[src/rtl/cube.sv]
// cube: fully pipelined integer cuber, result = num^3 mod 2^WIDTH.
// Accepts one operand per clock and has no handshake. The operand captured at
// edge N appears on result just after edge N+3.
//
// Ports:
//   clock  - rising-edge clock for all registers
//   reset  - asynchronous, active-low; clears every pipeline register
//   num    - operand, sampled on every rising edge
//   result - registered cube of the operand captured 3 edges earlier
module cube #(
  parameter int WIDTH = 32
) (
  input  logic             clock,
  input  logic             reset,
  input  logic [WIDTH-1:0] num,
  output logic [WIDTH-1:0] result
);

  logic [WIDTH-1:0] a0;   // input register
  logic [WIDTH-1:0] a1;   // operand delayed to line up with sq1
  logic [WIDTH-1:0] sq1;  // a0^2, low WIDTH bits
  logic [WIDTH-1:0] cb2;  // sq1*a1, low WIDTH bits

  // Every product is taken in WIDTH-bit context. Only the low half is kept,
  // so the wide product is never built. Modular truncation keeps the result
  // correct for two's-complement operands as well.
  always_ff @(posedge clock or negedge reset) begin
    if (!reset) begin
      a0     <= '0;
      a1     <= '0;
      sq1    <= '0;
      cb2    <= '0;
      result <= '0;
    end else begin
      a0     <= num;
      sq1    <= a0 * a0;
      a1     <= a0;
      cb2    <= sq1 * a1;
      result <= cb2;
    end
  end

endmodule

[config.mk]
export PLATFORM = ihp-sg13g2
export DESIGN_NAME = cube
export DESIGN_NICKNAME = d
export VERILOG_FILES = /design/src/rtl/cube.sv
export SDC_FILE = /design/constraint.sdc
export NUM_CORES = 2
export LEC_CHECK = 0
export BUFFER_PORTS_ARGS = -buffer_cell sg13g2_buf_1
export CAP_MARGIN = 10
export CORE_MARGIN = 18
export CORE_UTILIZATION = 68
export CTS_BUF_LIST = sg13g2_buf_8
export CTS_CLUSTER_DIAMETER = 30
export CTS_CLUSTER_SIZE = 6
export DETAILED_ROUTE_END_ITERATION = 16
export GPL_TIMING_DRIVEN = 0
export PLACE_DENSITY = 0.84
export SKIP_LAST_GASP = 1
export SLEW_MARGIN = 20
export SYNTH_ARGS = -nofsm -noshare
export SYNTH_HDL_FRONTEND = slang
export SYNTH_SLANG_ARGS = --single-unit
[constraint.sdc]
create_clock -name clock -period 5.2 [get_ports clock]
set_input_delay 0.78 -clock clock [delete_from_list [all_inputs] [get_ports clock]]
set_output_delay 0.78 -clock clock [all_outputs]
set_load 0.03 [all_outputs]
Word-level counts from Yosys, hierarchy flattened
Index checks and enable logic that the tools add are counted.

Word-level logic and storage cells: 7. Input bits: 34. Register bits: 160.

Multiply operators: 2.

Operators with widths (count): $mul 32x32->32 (2).

Logic depth before layout (Yosys ltp)
Depth after elaboration: 1. Depth in mapped cells: 45.

Worst setup path before layout
OpenSTA, ideal clock, no wires.

Path kind: register to register. From: register a0[3]. To: register sq1[30]. Required time: 5.078 ns. Setup time: 0.122 ns. Slack: 0.638 ns. Buffers on the path: 8. Arrival: 4.440 ns. Stages on the path, launching flop included: 39. Cells stage by stage: dfrbpq_1 buf_4 and2_1 buf_1 xnor2_1 xnor2_1 buf_2 mux2_1 a221oi_1 buf_2 mux2_1 and4_1 nor4_2 xnor2_1 xnor2_1 xnor2_1 mux2_1 nor3_1 [... 3 more ...] a21o_2 a21oi_2 o21ai_1 a21oi_1 o21ai_1 buf_2 a221oi_1 buf_4 o21ai_1 a21o_2 a21oi_2 o21ai_1 a21oi_2 o21ai_1 buf_4 a221oi_1 nor2_2 xnor2_1.

Word-level cells in the longest chain between the ends: 1.

RTL lines: from (decl) (RTL line 19) `logic [WIDTH-1:0] a0;`; from (signal assigned) (RTL line 35) `a0 <= num;`; $mul 32x32->32 (RTL line 36) `sq1 <= a0 * a0;`; to (signal assigned) (RTL line 36); to (decl) (RTL line 21) `logic [WIDTH-1:0] sq1;`.

Every way passes these cells.

Final worst setup path
From: register a0[10]. To: register sq1[31].

The elaborated chain is that of the path after synthesis.

==> metrics.yaml <==
timing:
  slew_viol_final: 0
  fmax_mhz: 186.0
  setup_ws_ns: -0.1751
  finalSetupViolCount: 5
  hold_violations: 0
  fin_crit_ns: 5.375
  maxSlewHeadroom_pct: 82.34
  rsz0062_at_grt: "yes"
  fin_crit_sh_pct: 103.4
  fin_skew_ns: 0.02343
  whs_ns: 0.1796
  drv_fanout: 1
  finalSetupTns_ns: -0.5144
  worst-slew-pin-transition_ns: 0.4427
routing:
  routedWlPerCell_um: 25.55
  dr.pass1.iters: 5
  routed_wl_um: 200600
  wl_metal3_um: 77390
  routed_via_density: 6.380
  drt-metal2-wl_um: 90410
  drc: 0
  num_vias: 50103
  wl_metal4_um: 31900
  drt_iter0_markers: 4340
  ant_nets: 0
floorplanning:
  fp.dieW_um: 376.1
  start_util_pct: 68.80
  rows: 89
  ios: 66
  core_area_um2: 114300
  fp.dieArea_um2: 141500
  well_tap_count: 0
  dieHeight_um: 376.1
yosys:
  netlist_area_um2: 78650
  syn_avg_cell_area_um2: 11.08
  synth_nets: 7133
  synth_cell_types: 44
  yosysWarningCount: 1
  syn_inst: 7099
  synth_ff_type: "dfrbpq_1"
  synth-seq-cells: 158
  ys_seq_area_share_pct: 9.841
placed_design:
  place_hpwl_um: 158800
  routabilityCongestion: 0.5041
  place_area_um2: 81140
  io_buffers: 65
min_path:
  min_path_type: "flip-flop to flip-flop"
  hold_depth: 0
setup_path:
  reg2reg_depth: 45
  critPathMaxStageDelay_ns: 0.20
  crit_required_ns: 5.41
  crit_slowest_cell: "dfrbpq_2"
  path_class: "flip-flop to flip-flop"
  cp.arrival_ns: 5.58
  start_kind: "flip-flop"
  cp-end-kind: "flip-flop"
  path_max_fanout: 8
  crit_path_frequent_cell: "o21ai_1"
cts:
  clk_latency_ns: 0.35
  cts_max_level: 5
  cts_tree: "built"
  cts_buffers: 49
  clkTransAtPathRegs_ns: 0.04
  cts.sinks: 158
  root_buffer: "buf_8"
  cts.path.max_buffers: 3
final_layout:
  drive_above_1_share_pct: 8.379
  antennaDiodeCount: 0
  fillerInstances: 5509
  fin_nets: 7887
  synthToLayoutAreaGrowth_pct: 10.19
  finish.instance_area_um2: 86670
job:
  drv_cap: 0
global_routing:
  use_metal3_pct: 24.58
  grt_util_metal2_pct: 43.04
  use_metal4_pct: 4.273
  antenna_found_initial: 0
  grt_first_pass_wirelength_um: 296200
  grt_max_degree: 17
  globalRouteOverflowTotal: 0
  grt_pass1_vias: 44181
  grt_util_all_layers_pct: 17.40
  grt-busiest-layer: "Metal2"
run_status:
  failed_checks: "max-fanout violations, negative setup slack"
  status: "finished with violations"
-- per-stage QoR --
step	cells	setup slack, ns	utilization, %
global placement	7164	-0.4502	69.21
floorplan	7099	0.6380	-
finish	7853	-0.1751	75.81
global route	7853	-0.5171	75.81
detailed placement	7441	-1.210	70.97
CTS	7707	-0.008266	74.16
-- path summary, 6_finish.rpt --
path                            slack, ns  startpoint          to
max in group asynchronous            3.19       reset      cb2[2]
worst max-delay path                -0.18      a0[10]     sq1[31]
worst min register to register       0.18      cb2[0]   result[0]
worst min-delay path                 0.18      cb2[0]   result[0]
worst max register to register      -0.18      a0[10]     sq1[31]
min in group asynchronous            1.01       reset  result[22]
-- area by class of cell --
type	count	area (um^2)	area share, %
inverters	176	972.5	1.122
plain buffers	768	7192	8.298
multi-input cells	5970	63150	72.87
clock inverters	2	10.89	0.01256
flip-flops and latches	158	7760	8.954
clock buffers	49	1156	1.334
repair buffers	730	6425	7.413
-- kinds of logic after synthesis --
logic type / after synthesis / share of synthesized area [%]
DFF: 158 / 9.841
AOI/OAI and AO/OA: 1393 / 17.46
xor gates and xnor gates: 1723 / 31.80
muxes: 76 / 1.779
buffers and inverters: 971 / 10.42
and+or+nand+nor: 2778 / 28.70
-- registers in the layout (all words and copies together), names as in the netlist --
register	flops
result	32
sq1	30
a1	32
cb2	32
a0	32
-- placed cells by master (no fill, tap or decap), types with 104 or more instances in the layout --
cell	instances
and2_1	233
or2_1	172
dfrbpq_1	147
a21oi_1	362
a22oi_1	116
buf_1	1035
xor2_1	469
nand2_1	1174
buf_8	134
xnor2_1	1254
a21o_1	127
o21ai_1	684
buf_2	283
inv_1	172
nand3_1	104
nor2_1	552
nand2b_1	141
-- synthesized netlist by cell type, types with 2 or more instances --
cell type,number,area [um^2]
buf_2,148,1343
nand3b_1,21,266.7
buf_1,554,4021
nor2_2,2,21.77
inv_1,172,936.2
nand2_2,3,32.66
nand2b_2,2,29.03
nor4_2,4,87.09
nand3_1,104,943.5
a221oi_1,65,943.5
mux2_1,75,1361
or4_1,7,101.6
nor3_1,69,626.0
or3_1,25,317.5
and4_1,18,261.3
a22oi_1,116,1258
nor2b_2,2,25.40
nand2_1,1205,8745
and3_1,17,215.9
inv_2,3,21.77
a21oi_1,386,3502
buf_16,4,181.4
a21o_2,3,43.55
a21o_1,129,1638
dfrbpq_1,158,7740
nor4_1,17,185.1
a21oi_2,10,145.2
or2_2,2,21.77
nand2b_1,142,1288
or2_1,172,1560
nand4_1,49,533.4
xor2_1,469,6808
and2_1,237,2150
nor2b_1,106,961.6
nor2_1,569,4130
o21ai_1,684,6205
buf_8,43,1014
xnor2_1,1254,18200
and3_2,3,38.10
buf_4,46,667.7
-- critical path, delay by kind of cell (launching register included) --
| family | cells | cell delay (ns) |
|---|---|---|
| xor gates and xnor gates | 7 | 1.11 |
| and+or+nand+nor | 7 | 0.72 |
| AOI/OAI and AO/OA | 14 | 1.45 |
| DFF | 1 | 0.20 |
| buffers and inverters | 17 | 1.78 |
-- timing repair --
| action | 4_1_cts | 5_1_grt |
|---|---|---|
| setup buffers | 231 | 189 |
| hold buffers | 0 | 0 |
| pin swaps | 125 | 230 |
| resized for setup | 233 | 195 |
| endpoints found under the setup margin | 18 | 18 |
| cloned | 0 | 0 |
-- routing by layer --
layer,vias to the layer above,part of all wire [%]
Metal1,24303,-
Metal4,144,16
Metal5,-,0.47
Metal3,3440,39
Metal2,22216,45
Power is not shown: default switching activity piles up to over one toggle a cycle in this logic, so the estimate is an artifact.
